The PDK used here is IHP SG13G2 with a modified .lib file: the timing, capacitance and power values were changed, while the .lef, .gds and wire RC files are unchanged. All results below are for the modified .lib, and differ from what the original PDK gives.

## src/rtl/gecko_reg_scoreboard_pkg.sv

```systemverilog
// Shared types for the register scoreboard: per-register status, FSM state and geometry.
package gecko_reg_scoreboard_pkg;

    localparam int unsigned NumRegs   = 32;
    localparam int unsigned AddrWidth = 5;
    localparam int unsigned DataWidth = 32;

    typedef enum logic [1:0] {
        RegValid   = 2'd0,
        RegPartial = 2'd1,
        RegFull    = 2'd2
    } gecko_reg_status_t;

    typedef enum logic [0:0] {
        StInit = 1'b0,
        StRun  = 1'b1
    } gecko_scoreboard_state_t;

    function automatic gecko_reg_status_t count_to_status(input logic is_zero, input logic is_max);
        if (is_zero) begin
            return RegValid;
        end else if (is_max) begin
            return RegFull;
        end
        return RegPartial;
    endfunction

endpackage

```

## src/rtl/gecko_reg_scoreboard_if.sv

```systemverilog
// Decode/writeback handshake and register-file write port of the scoreboard.
interface gecko_reg_scoreboard_if;

    logic        reserve_valid;
    logic [4:0]  reserve_addr;
    logic        reserve_ready;

    logic        release_valid;
    logic [4:0]  release_addr;
    logic [31:0] release_value;

    logic        rf_write_enable;
    logic [4:0]  rf_write_addr;
    logic [31:0] rf_write_value;

    modport master (
        output reserve_valid,
        output reserve_addr,
        input  reserve_ready,
        output release_valid,
        output release_addr,
        output release_value,
        input  rf_write_enable,
        input  rf_write_addr,
        input  rf_write_value
    );

    modport slave (
        input  reserve_valid,
        input  reserve_addr,
        output reserve_ready,
        input  release_valid,
        input  release_addr,
        input  release_value,
        output rf_write_enable,
        output rf_write_addr,
        output rf_write_value
    );

endinterface

```

## src/rtl/gecko_reg_counter.sv

```systemverilog
// Saturating up/down outstanding-write counter for one register, with flush and
// a registered status derived from the next count.
module gecko_reg_counter
    import gecko_reg_scoreboard_pkg::*;
#(
    parameter int unsigned Width = 2
) (
    input  logic              clk,
    input  logic              rst,
    input  logic              inc_i,
    input  logic              dec_i,
    input  logic              flush_i,
    output logic [Width-1:0]  count_o,
    output gecko_reg_status_t status_o,
    output logic              underflow_o
);

    localparam logic [Width-1:0] CMax = {Width{1'b1}};

    logic [Width-1:0]  count_q, count_d;
    gecko_reg_status_t status_q, status_d;

    always_comb begin
        count_d = count_q;
        if (flush_i) begin
            count_d = '0;
        end else if (inc_i && !dec_i && (count_q != CMax)) begin
            count_d = count_q + Width'(1);
        end else if (dec_i && !inc_i && (count_q != '0)) begin
            count_d = count_q - Width'(1);
        end
        // Status follows the next count so it lags the event by exactly one cycle.
        status_d = count_to_status(count_d == '0, count_d == CMax);
    end

    assign underflow_o = dec_i && (count_q == '0);
    assign count_o     = count_q;
    assign status_o    = status_q;

    always_ff @(posedge clk or posedge rst) begin
        if (rst) begin
            count_q  <= '0;
            status_q <= RegValid;
        end else begin
            count_q  <= count_d;
            status_q <= status_d;
        end
    end

endmodule

```

## src/rtl/gecko_reg_scoreboard.sv

```systemverilog
// Register scoreboard: sweeps the register file with INIT_VALUE, then tracks outstanding
// writes per register. Optional GECKO_SCOREBOARD_BYPASS_EN lets a same-cycle release free a full slot.
module gecko_reg_scoreboard
    import gecko_reg_scoreboard_pkg::*;
#(
    parameter int unsigned COUNTER_WIDTH = 2,
    parameter logic [31:0] INIT_VALUE    = 32'h0
) (
    input  logic                              clk,
    input  logic                              rst,
    gecko_reg_scoreboard_if.slave             bus,
    input  logic                              flush,
    output gecko_reg_status_t [NumRegs-1:0]   reg_status,
    output logic                              init_done,
    output logic                              underflow_error
);

    localparam logic [COUNTER_WIDTH-1:0] CMax = {COUNTER_WIDTH{1'b1}};

    gecko_scoreboard_state_t state_q, state_d;
    logic [AddrWidth-1:0]    sweep_addr_q, sweep_addr_d;
    logic                    init_done_q, init_done_d;
    logic                    underflow_q, underflow_d;

    logic [COUNTER_WIDTH-1:0] count [NumRegs];
    gecko_reg_status_t        status_w [NumRegs];
    logic [NumRegs-1:0]       uf;

    logic                     run;
    logic                     ready_raw;
    logic                     reserve_ok;
    logic [COUNTER_WIDTH-1:0] res_count;

    assign run       = (state_q == StRun) && !rst;
    assign res_count = count[bus.reserve_addr];

    always_comb begin
        ready_raw = (res_count != CMax);
`ifdef GECKO_SCOREBOARD_BYPASS_EN
        // A release to the same register nets the count out, so a full slot may still accept.
        if (bus.release_valid && (bus.release_addr == bus.reserve_addr)) begin
            ready_raw = 1'b1;
        end
`endif
    end

    assign bus.reserve_ready = run && ready_raw;
    assign reserve_ok        = bus.reserve_valid && bus.reserve_ready;

    always_comb begin
        bus.rf_write_enable = 1'b0;
        bus.rf_write_addr   = '0;
        bus.rf_write_value  = '0;
        if (!rst) begin
            if (state_q == StInit) begin
                bus.rf_write_enable = 1'b1;
                bus.rf_write_addr   = sweep_addr_q;
                bus.rf_write_value  = INIT_VALUE;
            end else begin
                bus.rf_write_enable = bus.release_valid && (bus.release_addr != '0);
                bus.rf_write_addr   = bus.release_addr;
                bus.rf_write_value  = bus.release_value;
            end
        end
    end

    for (genvar i = 0; i < NumRegs; i++) begin : g_reg
        if (i == 0) begin : g_zero
            assign count[i]    = '0;
            assign status_w[i] = RegValid;
            assign uf[i]       = 1'b0;
        end else begin : g_cnt
            logic inc;
            logic dec;
            assign inc = reserve_ok && (bus.reserve_addr == AddrWidth'(i));
            assign dec = run && bus.release_valid && (bus.release_addr == AddrWidth'(i));

            gecko_reg_counter #(
                .Width(COUNTER_WIDTH)
            ) u_counter (
                .clk        (clk),
                .rst        (rst),
                .inc_i      (inc),
                .dec_i      (dec),
                .flush_i    (run && flush),
                .count_o    (count[i]),
                .status_o   (status_w[i]),
                .underflow_o(uf[i])
            );
        end
    end

    always_comb begin
        for (int i = 0; i < NumRegs; i++) begin
            reg_status[i] = status_w[i];
        end
    end

    always_comb begin
        state_d      = state_q;
        sweep_addr_d = sweep_addr_q;
        init_done_d  = init_done_q;
        underflow_d  = underflow_q | (|uf);
        if (state_q == StInit) begin
            sweep_addr_d = sweep_addr_q + AddrWidth'(1);
            if (sweep_addr_q == AddrWidth'(NumRegs - 1)) begin
                state_d     = StRun;
                init_done_d = 1'b1;
            end
            // Writeback before the register file is initialised cannot be honoured.
            if (bus.release_valid) begin
                underflow_d = 1'b1;
            end
        end
    end

    always_ff @(posedge clk or posedge rst) begin
        if (rst) begin
            state_q      <= StInit;
            sweep_addr_q <= '0;
            init_done_q  <= 1'b0;
            underflow_q  <= 1'b0;
        end else begin
            state_q      <= state_d;
            sweep_addr_q <= sweep_addr_d;
            init_done_q  <= init_done_d;
            underflow_q  <= underflow_d;
        end
    end

    assign init_done       = init_done_q;
    assign underflow_error = underflow_q;

endmodule

```

## src/flat_wrapper.sv

```systemverilog
// flat-port wrapper written by rule: the top's interface ports become plain ports
module gecko_reg_scoreboard_flat import gecko_reg_scoreboard_pkg::*;
#(
    parameter int unsigned COUNTER_WIDTH = 2,
    parameter logic [31:0] INIT_VALUE    = 32'h0
)
  (clk, rst, flush, reg_status, init_done, underflow_error, bus_reserve_valid, bus_reserve_addr, bus_reserve_ready, bus_release_valid, bus_release_addr, bus_release_value, bus_rf_write_enable, bus_rf_write_addr, bus_rf_write_value);
  gecko_reg_scoreboard_if bus_i ();
  input  logic clk;
  input  logic rst;
  input  logic flush;
  output gecko_reg_status_t [NumRegs-1:0] reg_status;
  output logic init_done;
  output logic underflow_error;
  input wire logic [$bits(bus_i.reserve_valid)-1:0] bus_reserve_valid;
  input wire logic [$bits(bus_i.reserve_addr)-1:0] bus_reserve_addr;
  output wire logic [$bits(bus_i.reserve_ready)-1:0] bus_reserve_ready;
  input wire logic [$bits(bus_i.release_valid)-1:0] bus_release_valid;
  input wire logic [$bits(bus_i.release_addr)-1:0] bus_release_addr;
  input wire logic [$bits(bus_i.release_value)-1:0] bus_release_value;
  output wire logic [$bits(bus_i.rf_write_enable)-1:0] bus_rf_write_enable;
  output wire logic [$bits(bus_i.rf_write_addr)-1:0] bus_rf_write_addr;
  output wire logic [$bits(bus_i.rf_write_value)-1:0] bus_rf_write_value;
  assign bus_i.reserve_valid = bus_reserve_valid;
  assign bus_i.reserve_addr = bus_reserve_addr;
  assign bus_reserve_ready = bus_i.reserve_ready;
  assign bus_i.release_valid = bus_release_valid;
  assign bus_i.release_addr = bus_release_addr;
  assign bus_i.release_value = bus_release_value;
  assign bus_rf_write_enable = bus_i.rf_write_enable;
  assign bus_rf_write_addr = bus_i.rf_write_addr;
  assign bus_rf_write_value = bus_i.rf_write_value;
  gecko_reg_scoreboard #(.COUNTER_WIDTH(COUNTER_WIDTH), .INIT_VALUE(INIT_VALUE)) u_core (.clk(clk), .rst(rst), .bus(bus_i), .flush(flush), .reg_status(reg_status), .init_done(init_done), .underflow_error(underflow_error));
endmodule
```

## config.mk

```make
export PLATFORM = ihp-sg13g2
export DESIGN_NAME = gecko_reg_scoreboard_flat
export DESIGN_NICKNAME = d
export VERILOG_FILES = /design/src/rtl/gecko_reg_scoreboard_pkg.sv /design/src/rtl/gecko_reg_scoreboard_if.sv /design/src/rtl/gecko_reg_counter.sv /design/src/rtl/gecko_reg_scoreboard.sv /design/src/flat_wrapper.sv
export SDC_FILE = /design/constraint.sdc
export NUM_CORES = 1
export LEC_CHECK = 0
export BUFFER_PORTS_ARGS = -buffer_cell sg13g2_buf_2
export CORE_ASPECT_RATIO = 0.7
export CORE_MARGIN = 17
export CORE_UTILIZATION = 62
export CTS_BUF_LIST = sg13g2_buf_16
export CTS_CLUSTER_DIAMETER = 100
export DETAILED_ROUTE_END_ITERATION = 8
export LIB_FILES = /design/modified/sg13g2_stdcell_typ_1p20V_25C.lib
export PLACE_DENSITY = 0.88
export SYNTH_ARGS = -nofsm -noshare
export SYNTH_HDL_FRONTEND = slang
export SYNTH_HIERARCHICAL = 1
export SYNTH_SLANG_ARGS = --single-unit
```

## constraint.sdc

```tcl
create_clock -name clk -period 7.1 [get_ports clk]
set_input_delay 0.71 -clock clk [delete_from_list [all_inputs] [get_ports clk]]
set_output_delay 0.71 -clock clk [all_outputs]
set_load 0.1 [all_outputs]
```

## ihp-sg13g2_excerpts/config.mk

```make
# From ihp-sg13g2/config.mk (excerpt)
# The design's config.mk overrides what is set with ?=.
export DONT_USE_CELLS += \
sg13g2_lgcp_1 \
sg13g2_sighold \
sg13g2_slgcp_1 \
sg13g2_dfrbp_2
export CORE_MARGIN ?= 17.5
export PLACE_DENSITY ?= 0.65
export MIN_ROUTING_LAYER    ?= Metal2
export MAX_ROUTING_LAYER    ?= Metal5
```

## ihp-sg13g2_excerpts/tech.lef

```lef
# From ihp-sg13g2/lef/sg13g2_tech.lef (excerpt)
LAYER Metal1
  TYPE ROUTING ;
  DIRECTION HORIZONTAL ;
  PITCH 0.42 ;
  WIDTH 0.16 ;
END Metal1
LAYER Metal2
  TYPE ROUTING ;
  DIRECTION VERTICAL ;
  PITCH 0.48 ;
  WIDTH 0.20 ;
END Metal2
LAYER Metal3
  TYPE ROUTING ;
  DIRECTION HORIZONTAL ;
  PITCH 0.42 ;
  WIDTH 0.20 ;
END Metal3
LAYER Metal4
  TYPE ROUTING ;
  DIRECTION VERTICAL ;
  PITCH 0.48 ;
  WIDTH 0.20 ;
END Metal4
LAYER Metal5
  TYPE ROUTING ;
  DIRECTION HORIZONTAL ;
  PITCH 0.42 ;
  WIDTH 0.20 ;
END Metal5
# From ihp-sg13g2/lef/sg13g2_stdcell.lef (excerpt)
SITE CoreSite
  CLASS CORE ;
  SIZE 0.48 BY 3.78 ;
END CoreSite
```

## ihp-sg13g2_excerpts/setRC.tcl

```tcl
# From ihp-sg13g2/setRC.tcl (excerpt)
# Resistance in kohm and capacitance in pF, per um of wire. Final timing uses extracted values instead.
set_layer_rc -layer Metal2 -resistance 2.53519E-03 -capacitance 1.69121E-04
set_layer_rc -layer Metal3 -resistance 1.54329E-03 -capacitance 1.82832E-04
set_layer_rc -layer Metal4 -resistance 6.31424E-04 -capacitance 1.66454E-04
set_layer_rc -layer Metal5 -resistance 6.84051E-04 -capacitance 8.57431E-05
set_wire_rc -signal -resistance 2.07259E-03 -capacitance 1.73072E-04
set_wire_rc -clock -resistance 2.48603E-03 -capacitance 1.44812E-04
```

## ihp-sg13g2_excerpts/modified/cells.lib

```liberty
/* modified .lib (not the original values) */
/* An excerpt, not the whole library; the values are the modified ones that the flow read. Cells:
   for some kinds of gate, the type with the most instances after synthesis of run 1. Some cells of
   the worst setup path after synthesis of run 1 are included. Delay tables are given for some arcs
   of that path, cut to the rows and columns near its slews and loads. Of an arc's conditions, only
   those that set its delay on the path are kept. Further tables are examples, with their first few
   index points only. Other cells, attributes and tables are omitted. */
/* /design/modified/sg13g2_stdcell_typ_1p20V_25C.lib (modified) */
library (sg13g2_stdcell_typ_1p20V_25C) {
  delay_model : table_lookup;
  capacitive_load_unit (1,pf);
  leakage_power_unit : "1pW";
  time_unit : "1ns";
  voltage_unit : "1V";
  nom_voltage : 1.2;
  power_lut_template (POWER_7x7ds1) {
    variable_1 : input_transition_time;
    variable_2 : total_output_net_capacitance;
  }
  lu_table_template (TIMING_DELAY_7x7ds1) {
    variable_1 : input_net_transition;
    variable_2 : total_output_net_capacitance;
  }
  power_lut_template (passive_POWER_7x1ds1) {
    variable_1 : input_transition_time;
  }
  cell (sg13g2_a21oi_1) {
    area : 9.072;
    cell_leakage_power : 105.319;
    pin (Y) {
      direction : "output";
      function : "!((A1*A2)+B1)";
      max_capacitance : 0.3;
    }
    pin (A1) {
      direction : "input";
      capacitance : 0.0030742;
      rise_capacitance : 0.00304564;
      fall_capacitance : 0.00310276;
    }
    pin (A2) {
      direction : "input";
      capacitance : 0.00311048;
      rise_capacitance : 0.00315774;
      fall_capacitance : 0.00306322;
    }
    pin (B1) {
      direction : "input";
      capacitance : 0.00293586;
      rise_capacitance : 0.00300778;
      fall_capacitance : 0.00286395;
    }
  }
  cell (sg13g2_a221oi_1) {
    area : 14.5152;
    pin (Y) {
      direction : "output";
      function : "!((A1*A2)+(B1*B2)+C1)";
      max_capacitance : 0.3;
      timing () {
        related_pin : "A2";
        timing_sense : negative_unate;
        timing_type : combinational;
        when : "(A1 * B1 * !B2 * !C1)";
        cell_rise (TIMING_DELAY_7x7ds1) {
          index_1 ("0.0186, 0.0966");
          index_2 ("0.001, 0.0234");
          values ( \
            "0.116249, 0.311913", \
            "0.14591, 0.342807" \
          );
        }
      }
    }
    pin (A1) {
      direction : "input";
      capacitance : 0.00302588;
      rise_capacitance : 0.00300008;
      fall_capacitance : 0.00305169;
    }
    pin (A2) {
      direction : "input";
      capacitance : 0.00306252;
      rise_capacitance : 0.00311178;
      fall_capacitance : 0.00301327;
    }
    pin (B1) {
      direction : "input";
      capacitance : 0.00298302;
      rise_capacitance : 0.00297453;
      fall_capacitance : 0.00299151;
    }
    pin (B2) {
      direction : "input";
      capacitance : 0.003081;
      rise_capacitance : 0.00314695;
      fall_capacitance : 0.00301506;
    }
    pin (C1) {
      direction : "input";
      capacitance : 0.00291302;
      rise_capacitance : 0.00299204;
      fall_capacitance : 0.002834;
    }
  }
  cell (sg13g2_and2_1) {
    area : 9.072;
    cell_leakage_power : 115.592;
    pin (X) {
      direction : "output";
      function : "(A*B)";
      max_capacitance : 0.3;
      timing () {
        related_pin : "A";
        timing_sense : positive_unate;
        timing_type : combinational;
        cell_rise (TIMING_DELAY_7x7ds1) {
          index_1 ("0.0186, 0.0966");
          index_2 ("0.001, 0.0234, 0.039");
          values ( \
            "0.0623196, 0.126977, 0.168058", \
            "0.092578, 0.15815, 0.19916" \
          );
        }
      }
    }
    pin (A) {
      direction : "input";
      capacitance : 0.00292394;
      rise_capacitance : 0.00292603;
      fall_capacitance : 0.00292185;
    }
    pin (B) {
      direction : "input";
      capacitance : 0.00291654;
      rise_capacitance : 0.00297792;
      fall_capacitance : 0.00285515;
    }
  }
  cell (sg13g2_buf_1) {
    area : 7.2576;
    cell_leakage_power : 132.38;
    pin (X) {
      direction : "output";
      function : "A";
      max_capacitance : 0.3;
    }
    pin (A) {
      direction : "input";
      capacitance : 0.00210495;
      rise_capacitance : 0.00213224;
      fall_capacitance : 0.00207767;
    }
  }
  cell (sg13g2_buf_4) {
    area : 14.5152;
    pin (X) {
      direction : "output";
      function : "A";
      max_capacitance : 1.2;
      timing () {
        related_pin : "A";
        timing_sense : positive_unate;
        timing_type : combinational;
        cell_fall (TIMING_DELAY_7x7ds1) {
          index_1 ("0.0186, 0.0966");
          index_2 ("0.001, 0.0936, 0.156");
          values ( \
            "0.0743091, 0.150709, 0.19285", \
            "0.118816, 0.196415, 0.238744" \
          );
        }
      }
    }
    pin (A) {
      direction : "input";
      capacitance : 0.003443;
      rise_capacitance : 0.00358906;
      fall_capacitance : 0.00329695;
    }
  }
  cell (sg13g2_dfrbpq_1) {
    area : 48.9888;
    cell_leakage_power : 428.833;
    pin (Q) {
      direction : "output";
      function : "IQ";
      max_capacitance : 0.3;
      timing () {
        related_pin : "CLK";
        timing_sense : non_unate;
        timing_type : rising_edge;
        cell_rise (TIMING_DELAY_7x7ds1) {
          index_1 ("0.0186, 0.0966, 0.174");
          index_2 ("0.001, 0.0234");
          values ( \
            "0.206332, 0.292454", \
            "0.255926, 0.342807", \
            "0.289809, 0.37653" \
          );
        }
      }
    }
    pin (CLK) {
      direction : "input";
      capacitance : 0.00279738;
      rise_capacitance : 0.00299904;
      fall_capacitance : 0.0025621;
      internal_power () {
        rise_power (passive_POWER_7x1ds1) {
          index_1 ("0.0186, 0.0966");
          values ( \
            "0.00883744, 0.0085284" \
          );
        }
      }
    }
    pin (D) {
      direction : "input";
      capacitance : 0.00143382;
      rise_capacitance : 0.00142363;
      fall_capacitance : 0.00144402;
    }
    pin (RESET_B) {
      direction : "input";
      capacitance : 0.00513753;
      rise_capacitance : 0.00514756;
      fall_capacitance : 0.00512916;
    }
    ff (IQ,IQN) {
      clear : "RESET_B'";
      clocked_on : "CLK";
      next_state : "D";
    }
  }
  cell (sg13g2_inv_1) {
    area : 5.4432;
    cell_leakage_power : 93.8748;
    pin (Y) {
      direction : "output";
      function : "!(A)";
      max_capacitance : 0.3;
      timing () {
        related_pin : "A";
        timing_sense : negative_unate;
        timing_type : combinational;
        cell_fall (TIMING_DELAY_7x7ds1) {
          index_1 ("0.0966, 0.174, 0.3294");
          index_2 ("0.001, 0.0234");
          values ( \
            "0.040081, 0.119028", \
            "0.0509109, 0.153414", \
            "0.0646078, 0.204868" \
          );
        }
      }
    }
    pin (A) {
      direction : "input";
      capacitance : 0.00312552;
      rise_capacitance : 0.00318193;
      fall_capacitance : 0.00306912;
    }
  }
  cell (sg13g2_mux2_1) {
    area : 18.144;
    cell_leakage_power : 256.193;
    pin (X) {
      direction : "output";
      function : "(!S*A0)+(S*A1)";
      max_capacitance : 0.3;
      internal_power () {
        related_pin : "S";
        rise_power (POWER_7x7ds1) {
          index_1 ("0.0186, 0.0966");
          index_2 ("0.001, 0.0234, 0.039");
          values ( \
            "0.00816909, 0.00851163, 0.00853638", \
            "0.00808689, 0.00841206, 0.00846462" \
          );
        }
      }
    }
    pin (A0) {
      direction : "input";
      capacitance : 0.00328105;
      rise_capacitance : 0.00333115;
      fall_capacitance : 0.00323093;
    }
    pin (A1) {
      direction : "input";
      capacitance : 0.00340384;
      rise_capacitance : 0.00345374;
      fall_capacitance : 0.00335394;
    }
    pin (S) {
      direction : "input";
      capacitance : 0.00595937;
      rise_capacitance : 0.00601398;
      fall_capacitance : 0.00590476;
    }
  }
  cell (sg13g2_mux4_1) {
    area : 38.1024;
    pin (X) {
      direction : "output";
      function : "(A0*(!S0*!S1))+(A1*(S0*!S1))+(A2*(!S0*S1))+(A3*(S0*S1))";
      max_capacitance : 0.3;
      timing () {
        related_pin : "S0";
        timing_sense : negative_unate;
        timing_type : combinational;
        when : "(A2 * !A3 * S1)";
        cell_fall (TIMING_DELAY_7x7ds1) {
          index_1 ("0.0186, 0.0966");
          index_2 ("0.001, 0.0234");
          values ( \
            "0.278614, 0.394364", \
            "0.335232, 0.45078" \
          );
        }
      }
    }
    pin (A0) {
      direction : "input";
      capacitance : 0.00328323;
      rise_capacitance : 0.00333454;
      fall_capacitance : 0.00323193;
    }
    pin (A1) {
      direction : "input";
      capacitance : 0.00325649;
      rise_capacitance : 0.00330465;
      fall_capacitance : 0.00320835;
    }
    pin (A2) {
      direction : "input";
      capacitance : 0.00328164;
      rise_capacitance : 0.0033309;
      fall_capacitance : 0.00323237;
    }
    pin (A3) {
      direction : "input";
      capacitance : 0.00335452;
      rise_capacitance : 0.0034024;
      fall_capacitance : 0.00330662;
    }
    pin (S0) {
      direction : "input";
      capacitance : 0.00973356;
      rise_capacitance : 0.0116002;
      fall_capacitance : 0.00786694;
    }
    pin (S1) {
      direction : "input";
      capacitance : 0.0059213;
      rise_capacitance : 0.00598649;
      fall_capacitance : 0.0058561;
    }
  }
  cell (sg13g2_nand2_1) {
    area : 7.2576;
    cell_leakage_power : 109.682;
    pin (Y) {
      direction : "output";
      function : "!(A*B)";
      max_capacitance : 0.3;
      timing () {
        related_pin : "A";
        timing_sense : negative_unate;
        timing_type : combinational;
        cell_rise (TIMING_DELAY_7x7ds1) {
          index_1 ("0.0186, 0.0966, 0.174");
          index_2 ("0.001, 0.0234");
          values ( \
            "0.0213549, 0.0816487", \
            "0.0410833, 0.121742", \
            "0.0509285, 0.15351" \
          );
        }
      }
    }
    pin (A) {
      direction : "input";
      capacitance : 0.00279935;
      rise_capacitance : 0.00283981;
      fall_capacitance : 0.00275889;
    }
    pin (B) {
      direction : "input";
      capacitance : 0.00288878;
      rise_capacitance : 0.00300315;
      fall_capacitance : 0.00277439;
    }
  }
  cell (sg13g2_nor2_1) {
    area : 7.2576;
    cell_leakage_power : 113.605;
    pin (Y) {
      direction : "output";
      function : "!(A+B)";
      max_capacitance : 0.3;
      internal_power () {
        related_pin : "B";
        rise_power (POWER_7x7ds1) {
          index_1 ("0.0186, 0.0966");
          index_2 ("0.001, 0.0234");
          values ( \
            "0.0021685, 0.0025741", \
            "0.00208752, 0.0023282" \
          );
        }
      }
    }
    pin (A) {
      direction : "input";
      capacitance : 0.003588;
      rise_capacitance : 0.00355437;
      fall_capacitance : 0.00362163;
    }
    pin (B) {
      direction : "input";
      capacitance : 0.00344449;
      rise_capacitance : 0.00353147;
      fall_capacitance : 0.0033575;
    }
  }
  cell (sg13g2_nor2b_2) {
    area : 12.7008;
    pin (Y) {
      direction : "output";
      function : "!(A+!B_N)";
      max_capacitance : 0.6;
      timing () {
        related_pin : "A";
        timing_sense : negative_unate;
        timing_type : combinational;
        cell_fall (TIMING_DELAY_7x7ds1) {
          index_1 ("0.0966, 0.174");
          index_2 ("0.001, 0.0468");
          values ( \
            "0.0326153, 0.101602", \
            "0.0410197, 0.130439" \
          );
        }
      }
    }
    pin (A) {
      direction : "input";
      capacitance : 0.00669255;
      rise_capacitance : 0.00687702;
      fall_capacitance : 0.00650809;
    }
    pin (B_N) {
      direction : "input";
      capacitance : 0.00316295;
      rise_capacitance : 0.00321552;
      fall_capacitance : 0.00311039;
    }
  }
  cell (sg13g2_nor3_1) {
    area : 9.072;
    pin (Y) {
      direction : "output";
      function : "!(A+B+C)";
      max_capacitance : 0.3;
      timing () {
        related_pin : "B";
        timing_sense : negative_unate;
        timing_type : combinational;
        cell_rise (TIMING_DELAY_7x7ds1) {
          index_1 ("0.0186, 0.0966, 0.174");
          index_2 ("0.0648, 0.108, 0.18");
          values ( \
            "0.52468, 0.837835, 1.35974", \
            "0.549427, 0.863142, 1.38499", \
            "0.571602, 0.885369, 1.40784" \
          );
        }
      }
    }
    pin (A) {
      direction : "input";
      capacitance : 0.00355296;
      rise_capacitance : 0.00350475;
      fall_capacitance : 0.00360115;
    }
    pin (B) {
      direction : "input";
      capacitance : 0.00356627;
      rise_capacitance : 0.00355493;
      fall_capacitance : 0.00357762;
    }
    pin (C) {
      direction : "input";
      capacitance : 0.00342054;
      rise_capacitance : 0.00351189;
      fall_capacitance : 0.00332918;
    }
  }
  cell (sg13g2_o21ai_1) {
    area : 9.072;
    cell_leakage_power : 146.902;
    pin (Y) {
      direction : "output";
      function : "!((A1+A2)*B1)";
      max_capacitance : 0.3;
      timing () {
        related_pin : "A2";
        timing_sense : negative_unate;
        timing_type : combinational;
        cell_rise (TIMING_DELAY_7x7ds1) {
          index_1 ("0.0186, 0.0966");
          index_2 ("0.001, 0.0234");
          values ( \
            "0.0584838, 0.216364", \
            "0.0878974, 0.251992" \
          );
        }
      }
    }
    pin (A1) {
      direction : "input";
      capacitance : 0.00407958;
      rise_capacitance : 0.00419166;
      fall_capacitance : 0.00396749;
    }
    pin (A2) {
      direction : "input";
      capacitance : 0.00404213;
      rise_capacitance : 0.00426832;
      fall_capacitance : 0.00381593;
    }
    pin (B1) {
      direction : "input";
      capacitance : 0.00388365;
      rise_capacitance : 0.00399254;
      fall_capacitance : 0.00377476;
    }
  }
  cell (sg13g2_or2_1) {
    area : 9.072;
    cell_leakage_power : 137.874;
    pin (X) {
      direction : "output";
      function : "(A+B)";
      max_capacitance : 0.3;
      timing () {
        related_pin : "A";
        timing_sense : positive_unate;
        timing_type : combinational;
        cell_rise (TIMING_DELAY_7x7ds1) {
          index_1 ("0.0186, 0.0966, 0.174");
          index_2 ("0.001, 0.0234");
          values ( \
            "0.0546757, 0.118671", \
            "0.0907245, 0.155227", \
            "0.113972, 0.179318" \
          );
        }
      }
    }
    pin (A) {
      direction : "input";
      capacitance : 0.00227125;
      rise_capacitance : 0.00226256;
      fall_capacitance : 0.00227993;
    }
    pin (B) {
      direction : "input";
      capacitance : 0.00211335;
      rise_capacitance : 0.00216104;
      fall_capacitance : 0.00206565;
    }
  }
  cell (sg13g2_tielo) {
    area : 7.2576;
    cell_leakage_power : 69.4176;
    pin (L_LO) {
      direction : "output";
      function : "0";
    }
  }
  cell (sg13g2_xnor2_1) {
    area : 14.5152;
    cell_leakage_power : 218.139;
    pin (Y) {
      direction : "output";
      function : "!(A^B)";
      max_capacitance : 0.3;
      timing () {
        related_pin : "A";
        timing_sense : non_unate;
        timing_type : combinational;
        cell_rise (TIMING_DELAY_7x7ds1) {
          index_1 ("0.0186, 0.0966, 0.174");
          index_2 ("0.001, 0.0234");
          values ( \
            "0.0407971, 0.139811", \
            "0.0614534, 0.163937", \
            "0.0742854, 0.184775" \
          );
        }
      }
    }
    pin (A) {
      direction : "input";
      capacitance : 0.00539692;
      rise_capacitance : 0.00542878;
      fall_capacitance : 0.00536506;
    }
    pin (B) {
      direction : "input";
      capacitance : 0.00488478;
      rise_capacitance : 0.00490523;
      fall_capacitance : 0.00486433;
    }
  }
}
```

(results with the modified .lib)
* Yosys cells after proc, flatten, opt, wreduce, memory -nomap -nowiden
Cells that the tools add are included.
Storage, ports and cells: word-level logic and storage cells 902, bits in registers 132
Cells by class: equality and inequality tests 126, magnitude comparators 1, bitwise operators 3, reduce and logical (&&, ||, !) cells 382, muxes and demuxes 261, $add $sub $neg 63
Operator list (number):
- $mux W2 | 188
- $logic_and A1 B1 Y1 | 223
- $eq A5 B5 Y1 const B | 33
- $logic_not A2 Y1 | 62
- $eq A5 B4 Y1 const B | 16
- $mux W1 | 68
- $mux W32 | 2
- $ne A2 B2 Y1 const B | 32
- $logic_not A1 Y1 | 63
- $add A2 B1 Y2 const B | 31
- $eq A2 B2 Y1 const B | 31
- $reduce_bool A2 Y1 | 31
- $sub A2 B1 Y2 const B | 31
- $eq A5 B3 Y1 const B | 8
- $reduce_or A31 Y1 | 1
- $eq A5 B2 Y1 const B | 4
- $bmux W2 S5 | 1
- $eq A5 B1 Y1 const B | 2
- $mux W5 | 2
- $ge A6 B6 Y1 const B | 1
- $not A5 Y6 | 1
- $add A5 B1 Y5 const B | 1
- $reduce_bool A5 Y1 | 1
- $reduce_and A2 Y1 | 1
- 2 further kinds | 2

* Logic depth before layout (Yosys ltp)
Gate-level depths: netlist of run 1.
depth after elaboration 18, gate-level depth with buffers 12

* By module
Netlist of run 1, hierarchy kept.
Modules (own cells, without submodules):
- gecko_reg_counter (u_core.g_reg[10].g_cnt.u_counter ...) | area an instance 379.2 um^2, cells each 22, seq. area each 196.0 um^2, times used 30
- gecko_reg_scoreboard | area an instance 3258.6 um^2, cells each 270, seq. area each 391.9 um^2, times used 1
- gecko_reg_counter (u_core.g_reg[9].g_cnt.u_counter) | area an instance 406.4 um^2, cells each 25, seq. area each 196.0 um^2, times used 1

* Worst setup path after synthesis of run 1
No wires, ideal clock.
path type input-to-output, start point input bus_reserve_addr[2], end point output bus_reserve_ready, stages 8, buffers on the path 2, data required time 6390 ps, path slack 3957 ps, arrival 2433 ps, path through buf_8 mux4_1 o21ai_1 inv_1 a221oi_1 nor2b_2 buf_4 nor3_1
On the way: cells in the longest elaborated chain, start to end 6
RTL lines:
- from (decl) | line flat_wrapper.sv:16 | input wire logic [$bits(bus_i.reserve_addr)-1:0] bus_reserve_addr;
- $not A5 Y6 (not written as such) | line gecko_reg_scoreboard.sv:35 | assign res_count = count[bus.reserve_addr];
- $bmux W2 S5 | line gecko_reg_scoreboard.sv:35
- $mux W2 (not written as such) (2 in series) | line gecko_reg_scoreboard.sv:35
- $ne A2 B2 Y1 | line gecko_reg_scoreboard.sv:38 | ready_raw = (res_count != CMax);
- $logic_and A1 B1 Y1 | line gecko_reg_scoreboard.sv:47 | assign bus.reserve_ready = run && ready_raw;
- to (decl) | line flat_wrapper.sv:17 | output wire logic [$bits(bus_i.reserve_ready)-1:0] bus_reserve_ready;
Every way passes these cells. The select of a mux whose other input is x is not followed.

* Final worst setup path of run 1
start point input bus_reserve_addr[1], end point output bus_reserve_ready
The elaborated chain is that of the path after synthesis.

* The excerpt's cells in the synthesized netlist of run 1
Cells by type:
- dfrbpq_1 | number 132, area 6466.5 um^2
- nor2_1 | number 100, area 725.8 um^2
- inv_1 | number 72, area 391.9 um^2
- o21ai_1 | number 66, area 598.8 um^2
- nand2_1 | number 54, area 391.9 um^2
- nor3_1 | number 48, area 435.5 um^2
- a21oi_1 | number 39, area 353.8 um^2
- and2_1 | number 39, area 353.8 um^2
- mux2_1 | number 37, area 671.3 um^2
- a221oi_1 | number 32, area 464.5 um^2
- nor2b_2 | number 31, area 393.7 um^2
- buf_1 | number 16, area 116.1 um^2
- mux4_1 | number 13, area 495.3 um^2
- xnor2_1 | number 4, area 58.1 um^2
- or2_1 | number 3, area 27.2 um^2
- buf_4 | number 2, area 29.0 um^2
- tielo | number 1, area 7.3 um^2
- other types (16) | number 266, area 3060.8 um^2
- all cells | number 955, area 15041.3 um^2

* Worst setup path after synthesis of run 1, arc by arc
No wires, ideal clock.
Start of the path: path type input-to-output, input arrival 0.7100 ns
Arc by arc:
- buf_8 | pins A -> X, edge in and out rise -> rise, input slew 0.0000 ns, fanout 6, output load 0.0412 pF, cell delay 0.0744 ns
- mux4_1 | pins S0 -> X, edge in and out rise -> fall, input slew 0.0393 ns, fanout 1, output load 0.0038 pF, cell delay 0.3082 ns
- o21ai_1 | pins A2 -> Y, edge in and out fall -> rise, input slew 0.0589 ns, fanout 2, output load 0.0062 pF, cell delay 0.1113 ns
- inv_1 | pins A -> Y, edge in and out rise -> fall, input slew 0.1053 ns, fanout 1, output load 0.0030 pF, cell delay 0.0486 ns
- a221oi_1 | pins A2 -> Y, edge in and out fall -> rise, input slew 0.0325 ns, fanout 1, output load 0.0069 pF, cell delay 0.1729 ns
- nor2b_2 | pins A -> Y, edge in and out rise -> fall, input slew 0.1519 ns, fanout 8, output load 0.0284 pF, cell delay 0.0885 ns
- buf_4 | pins A -> X, edge in and out fall -> fall, input slew 0.0634 ns, fanout 10, output load 0.0360 pF, cell delay 0.1290 ns
- nor3_1 | pins B -> Y, edge in and out fall -> rise, input slew 0.0512 ns, fanout 1, output load 0.1000 pF, cell delay 0.7904 ns
End of the path: arrival 2.4333 ns, data required time 6.3900 ns, path slack 3.9567 ns

(results with the modified .lib)
==> results of run 1 <==
critical path: cells and delay by family:
family / cells / cell delay, ps
simple gates: 2 / 260
mux: 2 / 630
buf+inv: 4 / 1020
path summary, 6_finish.rpt:
path	end	slack (ps)	cells after the start
max	bus_reserve_ready	3770	8
min	u_core/init_done	350	1
max reg2reg	u_core/g_reg[9].g_cnt.u_counter/status_o[0]	4630	9
min reg2reg	u_core/init_done	350	1
max in group asynchronous	u_core/g_reg[26].g_cnt.u_counter/count_o[0]	5310	6
min in group asynchronous	u_core/g_reg[20].g_cnt.u_counter/count_o[0]	1050	3
layout by cell type (no fill, tap or decap), types with 48 or more instances in the layout:
cell,synthesis,routed
nor3_1,48,48
dfrbpq_1,132,132
buf_1,16,48
nor2_1,100,100
buf_16,2,49
buf_2,1,149
inv_1,72,76
nor2b_1,73,73
o21ai_1,66,66
nand2_1,54,54
layout make-up:
cell class / instances / area [sq um] / share of cell area, %
Multi-Input combinational cell: 726 / 7860 / 42.08
Inverter: 72 / 391.9 / 2.098
Tie cell: 2 / 14.52 / 0.07772
Clock buffer: 49 / 2223 / 11.90
Timing Repair Buffer: 197 / 1700 / 9.102
Clock inverter: 4 / 21.77 / 0.1166
Sequential cell: 132 / 6467 / 34.62
sequential cells by signal, indices dropped and copies added (netlist names):
name	count
u_core/init_done	1
u_core/g.g_cnt.u_counter/count_o	62
u_core/sweep_addr_q	5
u_core/underflow_error	1
u_core/g.g_cnt.u_counter/status_o	62
u_core/state_q	1
cells in the mapped netlist, drive strengths merged, types with 3 or more instances:
library cell  instances
dfrbpq              132
nor2b               104
nor2                100
nand2b               77
inv                  72
a21oi                70
o21ai                66
nand2                54
nor3                 48
and2                 39
mux2                 37
a221oi               32
nand3b               31
nor4                 27
buf                  24
mux4                 13
nand3                 9
nand4                 4
xnor2                 4
or2                   3
cells by family (layout without fill, tap and decap cells):
| group | Yosys count | in the layout | synth area share (%) |
|---|---|---|---|
| AOI/OAI and AO/OA | 172 | 172 | 12.73 |
| xor gates and xnor gates | 6 | 6 | 0.5790 |
| buffers and inverters | 96 | 322 | 4.704 |
| DFF | 132 | 132 | 42.99 |
| muxes | 50 | 50 | 7.756 |
| other | 1 | 2 | 0.04825 |
| and+or+nand+nor | 498 | 498 | 31.19 |
per-layer routing:
layer   GRT usage (%)  vias up
Metal1              -     3851
Metal2          31.66     3785
Metal3          21.38      429
Metal4         0.7206       19
Metal5        0.08682        -
power breakdown:
| part | switching (uW) | total [uW] | internal (uW) |
|---|---|---|---|
| sequential | 5.95 | 818 | 812 |
| clock | 322 | 1520 | 1200 |
| combinational | 111 | 157 | 45.6 |
per-stage QoR:
stage          setup WS (ps)  utilization, %  instance area, sq um
6_report                3768           80.60                 18680
2_1_floorplan           3957               -                 15050
4_1_cts                 3785           80.60                 18680
3_3_place_gp            3907           70.92                 16430
5_1_grt                 3682           80.60                 18680
3_5_place_dp            3813           70.92                 16430
==> flow_summary.ini, run 1 <==
[run_status]
outcome = finished with violations
violations = fanout limit

[synthesis]
seq_area_frac_synth_pct = 42.99
synth_top_area_cell = dfrbpq_1
avgSynthCellArea_sq_um = 15.75
synth.area.top_cells = dfrbpq_1 43%, nor2_1 4.8%, mux2_1 4.5%
yosysTopAreaCellShare_pct = 42.99
ys_ff_latch = 132
synth_cells = 955
yosysWarnings = 35
synth_cell_types = 33
syn_area_sq_mm = 0.01504
synth_ff_type = dfrbpq_1

[cts]
cts_buffers = 49
clock_latency_ps = 340
clockBufferDepth = 3
cts_setup_buffers = 0
htree_levels = 5
clk_pin_slew_ps = 20
cts_hold_buf = 0
cts_tree = done
cts_num_sinks = 132
root_buffer = buf_16
post_cts_resized = 0

[floorplan]
core_sq_mm = 0.02317
die_area_sq_mm = 0.03618
ios = 152
num_rows = 33
die_w_um = 220.2
start_util_pct = 64.91
fp.dieH_um = 164.3
taps = 0

[timing]
max_freq_mhz = 300.1
drv_fanout = 1
rsz0062_at_grt = no
finalMaxSlewViolations = 0
setup-violations-final = 0
slew_headroom_pct = 73.55
worst_pin_slew_ps = 663.3
holdWs_ps = 353.4
fin_crit_sh_pct = 46.93
finalHoldViolations = 0
fin_skew_ps = 7.091
finalSetupTns_ps = 0
post-route-min-period_ps = 3332

[detailed_routing]
drtAntennaViolNets = 0
drt-metal2-wl_um = 16750
vias_per_cell = 6.839
route.metal4.wl_um = 2299
route.metal3.wl_um = 16430
drt_wl_total_um = 35620
first_iter_violations = 719
vias = 8084
dr.pass1.iters = 4
drc = 0
top_layer_used = Metal5
wl_per_cell_um = 30.14

[worst_setup_path]
worstSetupPathType = in -> out
crit_chain = buf_2, buf_1, buf_1, mux4_1, mux4_1, nor2b_2, nor3_1, buf_2
crit_start = bus_reserve_addr[1]
critPathMaxStageDelay_ps = 320
worstPathArrival_ps = 2620
r2r_start = u_core/g_reg[12].g_cnt.u_counter/count_o[1]
required_ps = 6390
worstPathMaxFanout = 8
cpMaxStageDelayCell = mux4_1
crit_path_end_kind = output port
critPathLaunchType = input pin

[finish]
synthToLayoutAreaGrowth_pct = 24.17
stdcell_count = 1182
finalNetCount = 1227
drive_gt1_share_pct = 24.53
diodes = 0
fillers = 829

[power]
power_density_mw_per_mm2 = 133.6
irDropWorstVdd_mv = 3.290
p_total_uw = 2495
leakagePower_uw = 0.5166

[grt]
grt_max_degree = 17
antenna_found_initial = 0
grt_overflow = 0
grt_usage_pct = 13.15
grt_pass1_wl_um = 55110
grt_pass1_vias = 7866

[hold_path]
worstHoldStart = u_core/init_done
min_path_type = reg -> reg

[placed_design]
place_inst = 1129
gp_congestion = 0.6474
numPortBuffers = 149
hpwl_um = 25940

[flow_run]
max_cap_violations = 0
No activity file was read; power rests on OpenSTA's default activity.
==> run 2, diff against run 1 <==
Settings changed: ABC_AREA set to 1, CORE_UTILIZATION 62 to 53, PLACE_DENSITY 0.88 to 0.79.
Clock period 7.1 ns to 2.9 ns, I/O delays scaled along.
(results with the modified .lib)
==> flow_summary.ini, run 2 <==
[power]
power_frac_comb_pct = 6.1
p_switching_uw = 1088
intPower_uw = 5010
power_frac_clock_pct = 61.0
irDropWorstVdd_mv = 5.081
leakagePower_uw = 0.9304
p_seq_share_pct = 32.8
p_total_uw = 6099
p_sw_share_pct = 17.84
power_density_mw_per_mm2 = 302.9

[timing]
post-route-min-period_ps = 2366
drv_fanout = 1
slew_headroom_pct = 80.40
setup-violations-final = 0
fin_crit_sh_pct = 81.60
fin_skew_ps = 8.997
max_freq_mhz = 422.6
finalHoldViolations = 0
finalMaxSlewViolations = 0
finalSetupTns_ps = 0
rsz0062_at_grt = no
worst_pin_slew_ps = 491.4

[finish]
stdcell_count = 1484
finalNetCount = 1529
final_core_util_pct = 66.38
drive_gt1_share_pct = 35.98
synthToLayoutAreaGrowth_pct = 21.34
mostFrequentLayoutCell = nand2_1
diodes = 0
layout_common_cells = 252 x nand2_1, 158 x nor2_1, 149 x buf_2

[grt]
grt_pass1_wl_um = 56570
grt_pass1_vias = 8638
grt_overflow = 0
grt_max_degree = 17
antenna_found_initial = 0
grt_usage_pct = 10.59

[placed_design]
numPortBuffers = 149
gp_congestion = 0.5343
place_inst = 1431
hpwl_um = 28080

[worst_setup_path]
worstPathMaxFanout = 8
r2r_start = u_core/state_q
crit_path_end_kind = register
critPathLaunchType = register
crit_start = u_core/state_q
r2r_cells = 11
worstSetupPathType = reg -> reg
regToRegSetupSlack_ps = 530
required_ps = 3080
worstPathArrival_ps = 2550

[floorplan]
die_w_um = 245.5
die_area_sq_mm = 0.04469
num_rows = 38
core_sq_mm = 0.03034
taps = 0
fp.dieH_um = 182.0
ios = 152
start_util_pct = 54.70

[synthesis]
synth_cell_types = 30
synth.area.top_cells = dfrbpq_1 39%, nand2_1 11%, nor2_2 8.3%
synth_comb_area_leader = simple AND/OR/NAND/NOR gates
synthMuxAreaShare_pct = 0
synth_cells = 1265
synth_ff_type = dfrbpq_1
avgSynthCellArea_sq_um = 13.12
seq_area_frac_synth_pct = 38.97
ys_ff_latch = 132
synth_top_area_cell = dfrbpq_1
syn_area_sq_mm = 0.01659
synth_xor_xnor_area_share_pct = 0.4373
synth.most_common_cell = nand2_1
yosysWarnings = 35
synth_compound_area_share_pct = 3.521
synth_top_cells_by_count = 252 x nand2_1, 158 x nor2_1, 132 x dfrbpq_1
synth-simple-area-share_pct = 48.10
yosysTopAreaCellShare_pct = 38.97

[cts]
cts_num_sinks = 132
root_buffer = buf_16
cts_tree = done
post_cts_resized = 0
cts_setup_buffers = 0
clockBufferDepth = 3
cts_hold_buf = 0
clk_pin_slew_ps = 30
clock_latency_ps = 340
cts_buffers = 49
htree_levels = 5

[flow_run]
max_cap_violations = 0

[detailed_routing]
drtAntennaViolNets = 0
route.metal3.wl_um = 15750
dr.pass1.iters = 5
drc = 0
first_iter_violations = 588
route.metal4.wl_um = 1311
wl_per_cell_um = 24.29
vias = 8642
drt_wl_total_um = 36040
vias_per_cell = 5.823
drt-metal2-wl_um = 18980

[hold_path]
hold_path_depth = 3
min_path_type = in -> reg
worstHoldStart = flush

[run_status]
outcome = finished with violations
violations = fanout limit
run 2: cell count changes in the layout (fill, tap and decap cells not counted), moves of 38 or more:
| cell | delta |
|---|---|
| nor2_1 | +58 |
| nand2_1 | +198 |
| nand2b_1 | -46 |
| o21ai_1 | -53 |
| nand3_1 | +68 |
| nor2_2 | +126 |
| and2_1 | -38 |
| nand2_2 | +101 |
run 2: layout make-up:
| type | instances | area, sq um |
|---|---|---|
| Clock buffer | 49 | 2223 |
| Clock inverter | 4 | 21.77 |
| Fill cell | 1541 | 10200 |
| Inverter | 152 | 1072 |
| Multi-Input combinational cell | 954 | 8642 |
| Sequential cell | 132 | 6467 |
| Tie cell | 2 | 14.52 |
| Timing Repair Buffer | 191 | 1696 |
run 2: per-stage QoR:
step	worst slack [ps]	cell area [sq um]	hold slack (ps)
after floorplan	728.4	16610	322.4
after global placement	400.9	17890	334.3
after detailed placement	298.2	17890	338.1
after CTS	481.6	20140	284.1
after global routing	288.8	20140	263.2
final	533.7	20140	295.4
run 2: critical path, stage by stage, from the launching register on:
cell	delay, ps
dfrbpq_1	330
inv_1	150
nor2_1	230
nand3b_1	430
buf_1	330
nor3_1	280
inv_2	80
nor3_1	130
nor4_1	90
nand4_1	70
nor2_1	40
nand4_1	40
run 2: power groups by stage:
stage | Sequential, uW | Combinational (uW) | Clock, uW
after floorplan | 2050 | 247 | 0
after global placement | 2020 | 366 | 0
after detailed placement | 2020 | 370 | 0
after CTS | 2000 | 373 | 3740
after global routing | 2000 | 395 | 3840
final | 2000 | 374 | 3720
run 2: logic make-up (layout without fill, tap and decap cells):
kind of cell,Yosys count,in the layout
AO/OA/AOI/OAI,46,46
XOR/XNOR,5,5
buffers and inverters,178,396
flip-flops,132,132
other,1,2
AND/OR/NAND/NOR,903,903
run 2: worst paths after layout:
| check | to |
|---|---|
| worst max register to register | u_core/underflow_error |
| min in group asynchronous | u_core/g_reg[18].g_cnt.u_counter/count_o[0] |
| worst max-delay path | u_core/underflow_error |
| max in group asynchronous | u_core/g_reg[25].g_cnt.u_counter/count_o[1] |
| worst min register to register | u_core/init_done |
| worst min-delay path | u_core/g_reg[18].g_cnt.u_counter/count_o[1] |
run 2: layer usage:
metal   vias to the layer above  global-route usage, %  share of wire, %
Metal3                      235                  17.00                44
Metal4                        0                 0.2165               3.6
Metal2                     3923                  26.25                53
Metal5                        -                      0                 0
Metal1                     4484                      -                 -
==> run 3, diff against run 2 <==
Settings changed: CORE_UTILIZATION 53 to 59, PLACE_DENSITY 0.79 to 0.83.
Clock period 2.9 ns to 2.45 ns, I/O delays scaled along.
(results with the modified .lib)
==> flow_summary.ini, run 3 (synthesized netlist as in run 2, its figures left out) <==
[finish]
fillers = 1266
drive_gt1_share_pct = 36.90
synthToLayoutAreaGrowth_pct = 21.78
finalNetCount = 1533
multiInputGateArea_sq_mm = 0.008642
fin_area_sq_mm = 0.02021
layout_common_cells = 252 x nand2_1, 160 x buf_2, 158 x nor2_1
mostFrequentLayoutCell = nand2_1
regArea_sq_mm = 0.006467
diodes = 0

[timing]
fin_crit_sh_pct = 91.87
fin_skew_ps = 7.482
slew_headroom_pct = 81.66
finalMaxSlewViolations = 0
rsz0062_at_grt = no
finalHoldViolations = 0
finalSetupTns_ps = 0
worst_pin_slew_ps = 460.0
setup-violations-final = 0
post-route-min-period_ps = 2251
drv_fanout = 1
max_freq_mhz = 444.3

[cts]
cts_setup_buffers = 0
clock_latency_ps = 340
cts_tree = done
clockBufferDepth = 3
htree_levels = 5
cts_num_sinks = 132
cts_buffers = 49
root_buffer = buf_16
clk_pin_slew_ps = 20

[run_status]
outcome = finished with violations
violations = fanout limit

[worst_setup_path]
critPathLaunchType = register
worstSetupPathType = reg -> out
required_ps = 2200
path_buf_inv = 6
critPathMaxStageDelay_ps = 330
cpMaxStageDelayCell = dfrbpq_1
worstPathMaxFanout = 8
worstPathArrival_ps = 2010
crit_chain = inv_1, nor2_1, buf_1, inv_2, buf_2, buf_1, nor2b_1, buf_2
cp_top_family = buffers and inverters
crit_path_end_kind = output port

[placed_design]
numPortBuffers = 149
hpwl_um = 27560
gp_congestion = 0.5167
placed_area_sq_mm = 0.01795

[detailed_routing]
wl_per_cell_um = 23.84
drc = 0
vias_per_cell = 5.847
first_iter_violations = 564
drt_wl_total_um = 35470
vias = 8700
dr.pass1.iters = 6
drtAntennaViolNets = 0

[floorplan]
core_sq_mm = 0.02724
ios = 152
fp.dieH_um = 174.3
num_rows = 36
die_area_sq_mm = 0.04087
start_util_pct = 60.92
taps = 0
die_w_um = 234.5

[grt]
grt_max_degree = 17
grt_pass1_wl_um = 56530
grt_pass1_vias = 8711
antenna_found_initial = 0
grt_usage_pct = 11.47
grt_overflow = 0

[hold_path]
min_path_type = in -> reg

[power]
leakagePower_uw = 0.7027
power_density_mw_per_mm2 = 357.7
irDropWorstVdd_mv = 12.18
p_total_uw = 7229

[flow_run]
max_cap_violations = 0
[run 3: final timing paths]
kind / slack [ps] / from / depth (start not counted) / to
setup / recovery: 200 / u_core/state_q / 8 / bus_rf_write_value[7]
min in group asynchronous: 510 / rst / 3 / u_core/g_reg[8].g_cnt.u_counter/count_o[1]
max in group asynchronous: 1210 / rst / 6 / u_core/g_reg[13].g_cnt.u_counter/count_o[0]
setup reg to reg: 290 / u_core/state_q / 11 / u_core/underflow_error
hold reg to reg: 350 / u_core/init_done / 1 / u_core/init_done
hold / removal: 260 / flush / 3 / u_core/g_reg[12].g_cnt.u_counter/count_o[1]
[run 3: power by group]
part | switching, uW | internal, uW
registers | 17.6 | 2350
clock network | 941 | 3470
logic | 335 | 112
total | 1290 | 5930
[run 3: cell type report]
| class | count | share of cell area, % |
|---|---|---|
| multi-input combinational | 954 | 42.76 |
| sequential | 132 | 32.00 |
| clock buffer | 49 | 11.00 |
| timing repair buffer | 195 | 8.745 |
| inverter | 152 | 5.315 |
| clock inverter | 4 | 0.1077 |
| tie | 2 | 0.07183 |
[run 3: tightest hold or removal path, stage by stage]
cell,delay [ps]
buf_2,70
nor2b_2,130
nor2_2,60
[run 3: layer usage]
layer | up-vias | wire, um | GRT usage [%]
Metal1 | 4500 | - | -
Metal5 | - | 47 | 0
Metal2 | 3968 | 18650 | 27.78
Metal3 | 226 | 15530 | 18.60
Metal4 | 6 | 1240 | 0.4756
[run 3: timing repair]
action / CTS / global route
resized for setup: 0 / 4
endpoints found under the setup margin: 0 / 8
hold buffers: 0 / 0
[run 3: metrics by stage]
step	setup WS, ps	utilization [%]	hold WS, ps	cells
final	199.3	74.19	257.4	1488
after detailed placement	222.2	65.89	341.2	1435
after CTS	134.2	74.13	250.3	1488
after global routing	28.52	74.19	257.9	1488
after global placement	225.6	65.89	341.3	1435
after floorplan	278.4	-	322.4	1266
